<file path="src/rtl/weight_fetch_ctrl.sv">
// Purpose: streams DEPTH weight words, in ascending address order, from a negedge-clocked BRAM onto a valid/ready stream.
// Latency: one cycle from read issue to capture; first word valid one cycle after START; sustains 1 word/cycle.
// Backpressure: reads are issued only while the 2-entry skid FIFO plus the in-flight read leave room; W_DATA holds until accepted.
//
// Ports:
//   CLK, RST_N        - clock, asynchronous active-low reset
//   START             - begin a full pass (sampled in IDLE only)
//   BUSY, DONE        - pass in progress / one-cycle end-of-pass pulse
//   BRAM_ADDR/EN/WE   - registered BRAM read port (WE always 0)
//   BRAM_DO           - BRAM read data, valid the cycle after a read
//   W_DATA/IDX/LAST   - FIFO head: weight, its address, last-word marker
//   W_VALID, W_READY  - stream handshake
module weight_fetch_ctrl #(
  parameter int DEPTH = 28,
  parameter int AW    = 5,
  parameter int DW    = 16
) (
  input  logic          CLK,
  input  logic          RST_N,
  input  logic          START,
  output logic          BUSY,
  output logic          DONE,
  output logic [AW-1:0] BRAM_ADDR,
  output logic          BRAM_EN,
  output logic          BRAM_WE,
  input  logic [DW-1:0] BRAM_DO,
  output logic [DW-1:0] W_DATA,
  output logic [AW-1:0] W_IDX,
  output logic          W_LAST,
  output logic          W_VALID,
  input  logic          W_READY
);

  localparam logic [AW-1:0] LAST_ADDR = AW'(DEPTH - 1);

  typedef enum logic [1:0] {IDLE, FETCH, DRAIN} state_t;

  state_t        state, state_nxt;
  logic          issue;
  logic [AW-1:0] addr_nxt;
  logic          done_nxt;

  // 2-entry FIFO holding captured words and the address they came from
  logic [DW-1:0] fifo_dat [2];
  logic [AW-1:0] fifo_idx [2];
  logic          wr_ptr, rd_ptr;
  logic [1:0]    fifo_cnt;

  logic          push, pop, room;
  logic [2:0]    occ;

  // A read issued on the previous edge is always captured on this one,
  // so BRAM_EN doubles as the in-flight flag.
  assign push = BRAM_EN;
  assign pop  = W_VALID & W_READY;

  // Occupancy after this edge if nothing new is issued; keep it below 2
  // so the read issued now still has a slot when it lands.
  assign occ  = 3'(fifo_cnt) + 3'(BRAM_EN) - 3'(pop);
  assign room = (occ < 3'd2);

  assign BUSY    = (state != IDLE);
  assign W_VALID = (fifo_cnt != 2'd0);
  assign W_DATA  = fifo_dat[rd_ptr];
  assign W_IDX   = fifo_idx[rd_ptr];
  assign W_LAST  = W_VALID && (W_IDX == LAST_ADDR);

  always_ff @(posedge CLK or negedge RST_N) begin
    if (!RST_N) state <= IDLE;
    else        state <= state_nxt;
  end

  always_comb begin
    state_nxt = state;
    issue     = 1'b0;
    addr_nxt  = BRAM_ADDR;
    done_nxt  = 1'b0;
    case (state)
      IDLE: begin
        if (START) begin
          issue     = 1'b1;
          addr_nxt  = '0;
          state_nxt = (LAST_ADDR == '0) ? DRAIN : FETCH;
        end
      end
      FETCH: begin
        if (room) begin
          issue    = 1'b1;
          addr_nxt = BRAM_ADDR + AW'(1);
          if (addr_nxt == LAST_ADDR) state_nxt = DRAIN;
        end
      end
      DRAIN: begin
        if (pop && W_LAST) begin
          state_nxt = IDLE;
          done_nxt  = 1'b1;
        end
      end
      default: state_nxt = IDLE;
    endcase
  end

  always_ff @(posedge CLK or negedge RST_N) begin
    if (!RST_N) begin
      BRAM_ADDR <= '0;
      BRAM_EN   <= 1'b0;
      BRAM_WE   <= 1'b0;
      DONE      <= 1'b0;
    end else begin
      BRAM_ADDR <= addr_nxt;
      BRAM_EN   <= issue;
      BRAM_WE   <= 1'b0;
      DONE      <= done_nxt;
    end
  end

  always_ff @(posedge CLK or negedge RST_N) begin
    if (!RST_N) begin
      fifo_dat[0] <= '0;
      fifo_dat[1] <= '0;
      fifo_idx[0] <= '0;
      fifo_idx[1] <= '0;
      wr_ptr      <= 1'b0;
      rd_ptr      <= 1'b0;
      fifo_cnt    <= 2'd0;
    end else begin
      if (push) begin
        fifo_dat[wr_ptr] <= BRAM_DO;
        fifo_idx[wr_ptr] <= BRAM_ADDR;
        wr_ptr           <= ~wr_ptr;
      end
      if (pop) rd_ptr <= ~rd_ptr;
      case ({push, pop})
        2'b10:   fifo_cnt <= fifo_cnt + 2'd1;
        2'b01:   fifo_cnt <= fifo_cnt - 2'd1;
        default: fifo_cnt <= fifo_cnt;
      endcase
    end
  end

  overflow_chk: assert property (@(posedge CLK) disable iff (!RST_N)
    !(push && !pop && fifo_cnt == 2'd2));

endmodule

</file>
<file path="config.mk">
export PLATFORM = asap7
export DESIGN_NAME = weight_fetch_ctrl
export DESIGN_NICKNAME = d
export VERILOG_FILES = /design/src/rtl/weight_fetch_ctrl.sv
export SDC_FILE = /design/constraint.sdc
export NUM_CORES = 1
export LEC_CHECK = 0
export ABC_AREA = 1
export BUFFER_PORTS_ARGS = -buffer_cell BUFx2_ASAP7_75t_R
export CAP_MARGIN = 5
export CORE_ASPECT_RATIO = 0.75
export CORE_MARGIN = 2.5
export CORE_UTILIZATION = 46
export CORNER = TC
export DETAILED_ROUTE_END_ITERATION = 12
export GPL_TIMING_DRIVEN = 0
export PLACE_DENSITY = 0.68
export SYNTH_ARGS = -nofsm -noshare
export SYNTH_HDL_FRONTEND = slang
export SYNTH_SLANG_ARGS = --single-unit
</file>
<file path="constraint.sdc">
# times in ps, capacitances in fF
create_clock -name CLK -period 443 [get_ports CLK]
set_input_delay 44.3 -clock CLK [delete_from_list [all_inputs] [get_ports CLK]]
set_output_delay 44.3 -clock CLK [all_outputs]
set_load 5 [all_outputs]
</file>
==> impl_metrics.json, run 1 <==
{
  "seq_area_frac_synth_pct": 49.7,
  "start_util_pct": 48.9,
  "worstSkewPairLatency_ps": 61,
  "cts.clk_slew.worst_paths_ps": 36,
  "netlist_instances": 283,
  "postCtsSetupBuffers": 0,
  "yosys-top-cells-area": "DFFASRHQNx1, NAND2x1, OA21x2",
  "worstPathArrival_ps": 301,
  "cts_htree_levels": 2,
  "dr.pass1.iters": 3,
  "avgViaCountPerCell": 6.07,
  "dp_hpwl_um": 639,
  "setup_violations": 0,
  "ir_drop_v": 0.00669,
  "ios": 52,
  "pwr-share-clk_pct": 7.7,
  "fmax_ghz": 2.89,
  "grt_pass1_vias": 2457,
  "fin_util_pct": 58.9,
  "min_path_type": "primary input to flip-flop",
  "grt_pass1_wl_um": 1340,
  "setup.worst_path.class": "flip-flop to output port",
  "drive_gt1_share_pct": 37.0,
  "rows": 29,
  "r2r_slack_ps": 181,
  "ant_nets": 0,
  "setup_tns_ps": 0,
  "max-slew-margin-rel_pct": 20.4,
  "cts_buffers": 5,
  "worst-path-max-fanout": 10,
  "fin_nets": 416,
  "layout_min_cycle_time_ps": 346,
  "worst_pin_slew_ps": 255,
  "p_per_area_mw_per_mm2": 18500,
  "power.switching_uw": 431,
  "dieArea_um2": 213,
  "drc": 0,
  "core-area_um2": 85.8,
  "die_w_um": 16.0,
  "drtIter0Drc": 39,
  "seqPwrFrac_pct": 32.5,
  "fin_worst_skew_ps": 5.15,
  "drv_slew": 0,
  "vias": 2760,
  "maxCapViolations": 0,
  "leakagePower_uw": 0.0322,
  "post_drt_wl_per_cell_um": 1.87,
  "violations": "hold timing",
  "status": "finished, violations left",
  "p_int_uw": 505,
  "rsz0062_at_grt": "false",
  "combPwrFrac_pct": 59.8,
  "synth_cell_types": 24,
  "antenna_cells": 0,
  "area_growth_pct": 20.5,
  "yosysWarnings": 1,
  "hold_ws_ps": -0.0454,
  "final_common_cell": "BUFx2",
  "grt_max_degree": 56,
  "critPathLaunchType": "flip-flop",
  "end_kind": "output port",
  "cts_sinks": 55,
  "cts_tree": "done",
  "totalWireLength_um": 852,
  "synth_area_leader_cell": "DFFASRHQNx1",
  "synth_top_area_share_pct": 49.7,
  "ctsLongestPathBuffers": 2,
  "syn_area_per_cell_um2": 0.148,
  "place_congestion": 0.544,
  "clockRootBuffer": "BUFx4",
  "switching_share_pct": 46.1,
  "ys_ff_latch": 55,
  "overflow": 0,
  "synth.cell_area_um2": 42.0,
  "critPathRequiredTime_ps": 399,
  "die_y_um": 13.3,
  "period_share_pct": 78.0,
  "grt_util_all_layers_pct": 4.84,
  "numPortBuffers": 50,
  "layout_common_cells": "BUFx2, NAND2x1, DFFASRHQNx1, TIEHIx1, OA21x2",
  "hold_viol": 1,
  "cts-resized-gates": 0
}
[timing repair]
item	CTS	global route
setup endpoints to repair	0	0
hold endpoints to repair	0	3
hold buffers	0	2
[cells by family (layout without fill, tap and decap cells)]
kind of cell,Yosys count,in the layout,synth area share [%]
flip-flops,55,55,49.7
AO/OA/AOI/OAI,72,72,18.5
buffers and inverters,41,101,5.76
XOR/XNOR,6,6,2.29
other,2,56,0.208
AND/OR/NAND/NOR,107,107,23.6
[layer usage]
layer,part of all wire [%],wire length [µm],track usage (%)
M7,0,0,0
M5,3.5,30,1.21
M2,42,357,11.7
M4,9.4,80,2.27
M6,0,0,0
M3,45,383,8.52
[cell type report]
type | instances | area (µm²)
timing repair buffer | 52 | 3.79
fill | 508 | 35.3
tap | 58 | 1.69
buffer | 15 | 1.18
clock buffer | 5 | 0.510
multi-input combinational | 185 | 18.6
sequential | 55 | 20.8
inverter | 26 | 1.24
clock inverter | 3 | 0.233
tie | 56 | 2.45
[flip-flops by register name (all words and copies together) (netlist names), 2 cells and up]
name / flops
fifo_idx: 10
fifo_cnt: 2
fifo_dat: 32
state: 2
BRAM_ADDR: 5
[final timing paths]
path                            cells past startpoint                     start                  endpoint
worst max register to register                      6         BRAM_EN$_DFF_PN0_  BRAM_ADDR[3]$_DFFE_PN0P_
worst max-delay path                                8        rd_ptr$_DFFE_PN0P_                    W_LAST
min in group asynchronous                           1                     RST_N   fifo_dat[4]$_DFFE_PN0P_
max in group asynchronous                           1                     RST_N  fifo_dat[12]$_DFFE_PN0P_
worst min-delay path                                2                BRAM_DO[4]   fifo_dat[4]$_DFFE_PN0P_
worst min register to register                      1  BRAM_ADDR[2]$_DFFE_PN0P_  BRAM_ADDR[2]$_DFFE_PN0P_
[cell usage after synthesis]
| master | instances |
|---|---|
| OAI21x1 | 9 |
| NAND2x1 | 59 |
| BUFx4f | 2 |
| AO21x1 | 3 |
| NAND3x1 | 3 |
| AND2x2 | 19 |
| OA21x2 | 39 |
| INVx1 | 24 |
| OAI22x1 | 1 |
| AOI21x1 | 20 |
| BUFx2 | 13 |
| INVx3 | 1 |
| AND3x1 | 3 |
| NOR2x2 | 1 |
| NOR2x1 | 13 |
| DFFASRHQNx1 | 55 |
| OR2x2 | 3 |
| OR3x1 | 2 |
| NOR3x1 | 2 |
| NAND2x2 | 2 |
| TIELOx1 | 1 |
| TIEHIx1 | 1 |
| XOR2x2 | 6 |
| INVx6 | 1 |
[worst max-delay path, cell delays in order (launching register included)]
cell and delay, ps:
DFFASRHQNx1 63, BUFx4f 29, INVx3 25, NAND2x1 15
NAND2x1 23, NOR2x1 20, NAND3x1 24, INVx1 12
BUFx2 28
[power groups by stage]
stage	clock network [µW]	logic (µW)	registers, µW
floorplan	0	459	304
global placement	0	563	309
detailed placement	0	566	310
CTS	73.0	568	305
global route	76.0	590	309
finish	71.7	560	304
[per-stage QoR]
| step | power [µW] | area, µm² | hold slack, ps | setup slack [ps] | cells |
|---|---|---|---|---|---|
| 2_1_floorplan | 762 | 44.4 | 23.1 | 193 | 337 |
| 3_3_place_gp | 872 | 49.7 | 66.0 | 166 | 445 |
| 3_5_place_dp | 875 | 49.7 | 66.5 | 166 | 445 |
| 4_1_cts | 945 | 50.4 | 2.49 | 96.7 | 453 |
| 5_1_grt | 975 | 50.6 | 0.595 | 81.6 | 455 |
| 6_report | 936 | 50.6 | -0.0454 | 97.3 | 455 |
Note: power is estimated with default switching activity, not from simulation.
==> run 2, diff against run 1 <==
Settings changed: PLACE_DENSITY 0.68 to 0.71.
Clock period 443 ps to 290 ps, I/O delays scaled along.
==> run 2 against run 1 <==
  * The flow finishes with violations (setup timing)
  * Sequential power up 54%
  * Design area up 6.7%
  * Register-to-register slack worse by 150 ps
  * Highest routed layer unchanged
  * First-iteration DRC count down 26%
  * Clock power up 74%
  * Hold slack better by 4.1 ps
  * Cell count up 5.1%
  * Routed wire length up 2.9%
  * Non-clock buffer count up 23
  * Worst setup slack worse by 100 ps
  * Critical endpoint unchanged
==> impl_metrics.json, run 2 (same netlist as run 1, synthesis figures left out) <==
{
  "status": "finished, violations left",
  "violations": "setup timing",
  "vias": 2801,
  "top_layer_used": "M5",
  "stdcell_count": 478,
  "worst-path-max-fanout": 4,
  "dr.pass1.iters": 2,
  "post_drt_wl_per_cell_um": 1.83,
  "rows": 29,
  "largest_reg_flops": 32,
  "regMostFlops": "fifo_dat",
  "fin_worst_skew_ps": 4.31,
  "cts.clk_slew.worst_paths_ps": 28,
  "worst-path-buf-inv": 4,
  "reg2reg_to": "fifo_dat[5]$_DFFE_PN0P_",
  "layout_common_cells": "BUFx2, DFFASRHQNx1, TIEHIx1",
  "cpPeakStageDelay_ps": 64,
  "clockRootBuffer": "BUFx4",
  "area_growth_pct": 28.5,
  "drv_slew": 0,
  "cts_tree": "done",
  "route.m3.wl_um": 411,
  "cts_buffers": 5,
  "grt_pass1_wl_um": 1390,
  "die_y_um": 13.3,
  "overflow": 0,
  "maxCapViolations": 0,
  "ir_drop_v": 0.0128,
  "cts_sinks": 55,
  "layout_min_cycle_time_ps": 298,
  "drtIter0Drc": 29,
  "max-slew-margin-rel_pct": 17.1,
  "critPathRequiredTime_ps": 261,
  "r2r_start": "BRAM_EN$_DFF_PN0_",
  "final_common_cell": "BUFx2",
  "numPortBuffers": 50,
  "avgViaCountPerCell": 5.86,
  "critPathLaunchType": "flip-flop",
  "ios": 52,
  "worstPathArrival_ps": 269,
  "ant_nets": 0,
  "worst_pin_slew_ps": 265,
  "dieArea_um2": 213,
  "setup.worst_path.class": "flip-flop to output port",
  "drt-m2-wl_um": 345,
  "totalWireLength_um": 877,
  "reg.largest.list": "fifo_dat (32), fifo_idx (10), BRAM_ADDR (5)",
  "cts_htree_levels": 2,
  "dr_wl_m4_um": 86,
  "antenna_cells": 0,
  "place_congestion": 0.526,
  "total_power_uw": 1550,
  "grt_util_all_layers_pct": 5.02,
  "core-area_um2": 85.8,
  "leakagePower_uw": 0.0369,
  "fin_util_pct": 62.9,
  "drc": 0,
  "crit_chain": "BUFx6f -> BUFx6f -> NAND2x2 -> OAI21x1 -> NOR2x1 -> NAND3x1 -> INVx1 -> BUFx3",
  "path_common_cell": "BUFx6f",
  "grt_max_degree": 56,
  "critPathTopFamily": "buffers and inverters",
  "period_share_pct": 103,
  "hold_viol": 0,
  "ctsLongestPathBuffers": 2,
  "grt_pass1_vias": 2741,
  "drive_gt1_share_pct": 41.9,
  "hold_ws_ps": 4.05,
  "ff2ff_path_depth": 5,
  "p_per_area_mw_per_mm2": 28800,
  "end_kind": "output port",
  "r2r_slack_ps": 28,
  "die_w_um": 16.0,
  "rsz0062_at_grt": "true",
  "fin_nets": 439,
  "critPathSlowestCell": "DFFASRHQNx1",
  "pre_cts_slack_ps": 29.3,
  "place_inst": 445,
  "final.setup.worst_slack_ps": -7.61,
  "fmax_ghz": 3.36,
  "start_util_pct": 48.9,
  "worstSkewPairLatency_ps": 59,
  "min_path_type": "primary input to asynchronous set/reset pin",
  "dp_hpwl_um": 649,
  "setup_violations": 1
}
[run 2: cell types whose count changed in the layout (fill, tap and decap cells not counted), sizes merged]
cell / change
BUF: +26
INV: -3
[run 2: power breakdown]
part           leakage, µW  internal, µW  switching [µW]  total [µW]
clock              0.00114          57.9            66.8         125
sequential         0.00988           377            92.1         469
combinational       0.0259           438             522         960
[run 2: stage by stage]
step	TNS, ps	instance area, µm²
after floorplan	0	44.4
after global placement	0	49.7
after detailed placement	0	49.7
after CTS	-5.51	53.3
after global routing	-15.5	53.9
final	-7.61	53.9
[run 2: layer usage]
layer	track usage [%]	up-vias
M1	-	1104
M3	9.63	144
M2	11.3	1519
M6	0	0
M7	0	-
M5	1.35	0
M4	2.22	34
[run 2: worst max-delay path by stage]
stage,start,to,slack [ps],cells past startpoint
after floorplan,BRAM_EN$_DFF_PN0_,BRAM_ADDR[3]$_DFFE_PN0P_,44,6
after global routing,rd_ptr$_DFFE_PN0P_,W_LAST,-15,8
after global placement,rd_ptr$_DFFE_PN0P_,W_LAST,29,8
after CTS,rd_ptr$_DFFE_PN0P_,W_LAST,-6,8
after detailed placement,rd_ptr$_DFFE_PN0P_,W_LAST,29,8
final,rd_ptr$_DFFE_PN0P_,W_LAST,-8,8
[run 2: final cells by class]
cell class / instances / area, µm²
fill: 486 / 31.9
sequential: 55 / 20.8
multi-input combinational: 185 / 19.0
timing repair buffer: 75 / 6.15
tie: 56 / 2.45
tap: 58 / 1.69
buffer: 15 / 1.56
inverter: 26 / 1.33
clock buffer: 8 / 0.933
[run 2: repair_timing]
item	in CTS	in global routing
hold buffers	16	0
endpoints found under the setup margin	16	19
pin swaps	6	3
gates cloned	0	0
setup buffers	8	1
hold endpoints to repair	32	0
gates resized for setup	30	14
==> run 3, diff against run 2 <==
Settings changed: CORE_UTILIZATION 46 to 45, PLACE_DENSITY 0.71 to 0.7.
==> run 3 against run 2 <==
  * The run still ends with setup timing unresolved
  * Core utilization shrank 2.9 points
  * Die area increased by 1.5%
  * Global-route usage is essentially flat
  * Power decreased by 1.2%
  * Design area down 0.35%
==> impl_metrics.json, run 3 (same netlist as run 1, synthesis figures left out) <==
{
  "status": "finished, violations left",
  "violations": "setup timing",
  "max-slew-margin-rel_pct": 21.5,
  "antenna_cells": 0,
  "reg2reg_to": "fifo_idx[3]$_DFFE_PN0P_",
  "end_kind": "output port",
  "leakagePower_uw": 0.0366,
  "worst-path-max-fanout": 5,
  "largest_reg_flops": 32,
  "die_y_um": 13.4,
  "fmax_ghz": 3.38,
  "critPathTopFamily": "buffers and inverters",
  "cts_tree": "done",
  "ff2ff_path_depth": 5,
  "fin_nets": 440,
  "post_drt_wl_per_cell_um": 1.80,
  "cts_buffers": 5,
  "min_from": "BRAM_DO[1]",
  "stdcell_count": 479,
  "numPortBuffers": 50,
  "core-area_um2": 89.7,
  "hold_end": "fifo_dat[17]$_DFFE_PN0P_",
  "dp_hpwl_um": 651,
  "regMostFlops": "fifo_dat",
  "drive_gt1_share_pct": 41.5,
  "whs_path_depth": 3,
  "rsz0062_at_grt": "true",
  "place_inst": 447,
  "grt_max_degree": 56,
  "layout_common_cells": "BUFx2, DFFASRHQNx1, TIEHIx1, NAND2x1, OA21x2",
  "critPathRequiredTime_ps": 261,
  "r2r_slack_ps": 27,
  "layout_min_cycle_time_ps": 296,
  "start_util_pct": 46.8,
  "dieArea_um2": 216,
  "critPathSlowestCell": "DFFASRHQNx1",
  "clockRootBuffer": "BUFx4",
  "grt_pass1_vias": 2662,
  "fin_worst_skew_ps": 4.65,
  "place_congestion": 0.529,
  "final.setup.worst_slack_ps": -5.90,
  "cpPeakStageDelay_ps": 64,
  "vias": 2823,
  "crit_chain": "BUFx6f -> BUFx12f -> OAI21x1 -> NOR2x1 -> NAND3x1 -> INVx1 -> BUFx3",
  "reg.largest.list": "fifo_dat (32), fifo_idx (10), BRAM_ADDR (5)",
  "worst_pin_slew_ps": 251,
  "worst-path-buf-inv": 4,
  "period_share_pct": 102,
  "ctsLongestPathBuffers": 2,
  "grt_pass1_wl_um": 1400,
  "totalWireLength_um": 864,
  "area_growth_pct": 28.0,
  "maxCapViolations": 0,
  "cts.clk_slew.worst_paths_ps": 29,
  "r2r_start": "BRAM_EN$_DFF_PN0_",
  "drc": 0,
  "worstPathArrival_ps": 267,
  "ant_nets": 0,
  "hold_viol": 0,
  "die_w_um": 16.2,
  "grt_util_all_layers_pct": 4.99,
  "cts_htree_levels": 2,
  "rows": 30,
  "hold_ws_ps": 6.94,
  "drv_slew": 0,
  "drtIter0Drc": 41,
  "overflow": 0,
  "worstSkewPairLatency_ps": 58,
  "ir_drop_v": 0.0122,
  "setup.worst_path.class": "flip-flop to output port",
  "ios": 52,
  "final_common_cell": "BUFx2",
  "pre_cts_slack_ps": 27.0,
  "min_path_type": "primary input to flip-flop",
  "fin_util_pct": 60.0,
  "p_per_area_mw_per_mm2": 28600,
  "cts_sinks": 55,
  "setup_violations": 1,
  "critPathLaunchType": "flip-flop",
  "avgViaCountPerCell": 5.89,
  "dr.pass1.iters": 2
}
-- run 3: cell types whose count changed in the layout (fill, tap and decap cells not counted) --
cell     before  now
BUFx3        25   27
BUFx12f       3    4
BUFx6f        3    2
NAND2x2       7    6
AND2x4        1    0
BUFx8         2    0
NAND2x1      54   55
BUFx2        60   59
AND2x2       18   19
-- run 3: worst max path at each step --
stage	from	to	slack (ps)	cells after the start
finish	rd_ptr$_DFFE_PN0P_	W_LAST	-6	7
global route	rd_ptr$_DFFE_PN0P_	W_LAST	-17	8
CTS	rd_ptr$_DFFE_PN0P_	W_LAST	-7	8
detailed placement	rd_ptr$_DFFE_PN0P_	W_LAST	27	8
global placement	rd_ptr$_DFFE_PN0P_	W_LAST	28	8
floorplan	BRAM_EN$_DFF_PN0_	BRAM_ADDR[3]$_DFFE_PN0P_	44	6
-- run 3: area by class of cell --
type                       instances  area, µm²
clock buffer                       6      0.583
tap                               60       1.75
inverter                          26       1.33
fill                             495       35.9
multi-input combinational        185       18.9
tie                               56       2.45
buffer                            15       1.56
sequential                        55       20.8
timing repair buffer              76       6.37
-- run 3: layer usage --
metal / track usage, % / wire length [µm] / vias to the layer above / share of wire [%]
M2: 11.4 / 332 / 1526 / 38
M1: - / - / 1104 / -
M7: 0 / 0 / - / 0
M5: 1.22 / 33 / 0 / 3.8
M3: 9.37 / 397 / 156 / 46
M6: 0 / 0 / 0 / 0
M4: 2.38 / 100 / 37 / 12
-- run 3: per-stage QoR --
step | power [µW] | TNS (ps) | instance area (µm²)
floorplan | 1160 | 0 | 44.4
global placement | 1330 | 0 | 49.7
detailed placement | 1340 | 0 | 49.7
CTS | 1500 | -6.87 | 52.9
global route | 1600 | -17.7 | 53.8
finish | 1540 | -5.90 | 53.8
-- run 3: timing repair --
| action | 4_1_cts | 5_1_grt |
|---|---|---|
| pin swaps | 6 | 1 |
| setup buffers | 7 | 3 |
| setup endpoints to repair | 16 | 16 |
| resized for setup | 26 | 16 |
| endpoints found under the hold margin | 32 | 0 |
| hold buffers | 16 | 0 |
-- run 3: power breakdown --
group / switching (µW) / leakage (µW) / internal, µW
Clock: 63.1 / 0.000665 / 35.1
Combinational: 522 / 0.0261 / 446
Sequential: 91.3 / 0.00988 / 377
-- run 3: worst register-to-register path, delay by kind of cell (launching register included) --
kind            cells  stage delay [ps]
buf+inv             2               71
compound gates      1               24
flops               1               92
simple gates        2               59
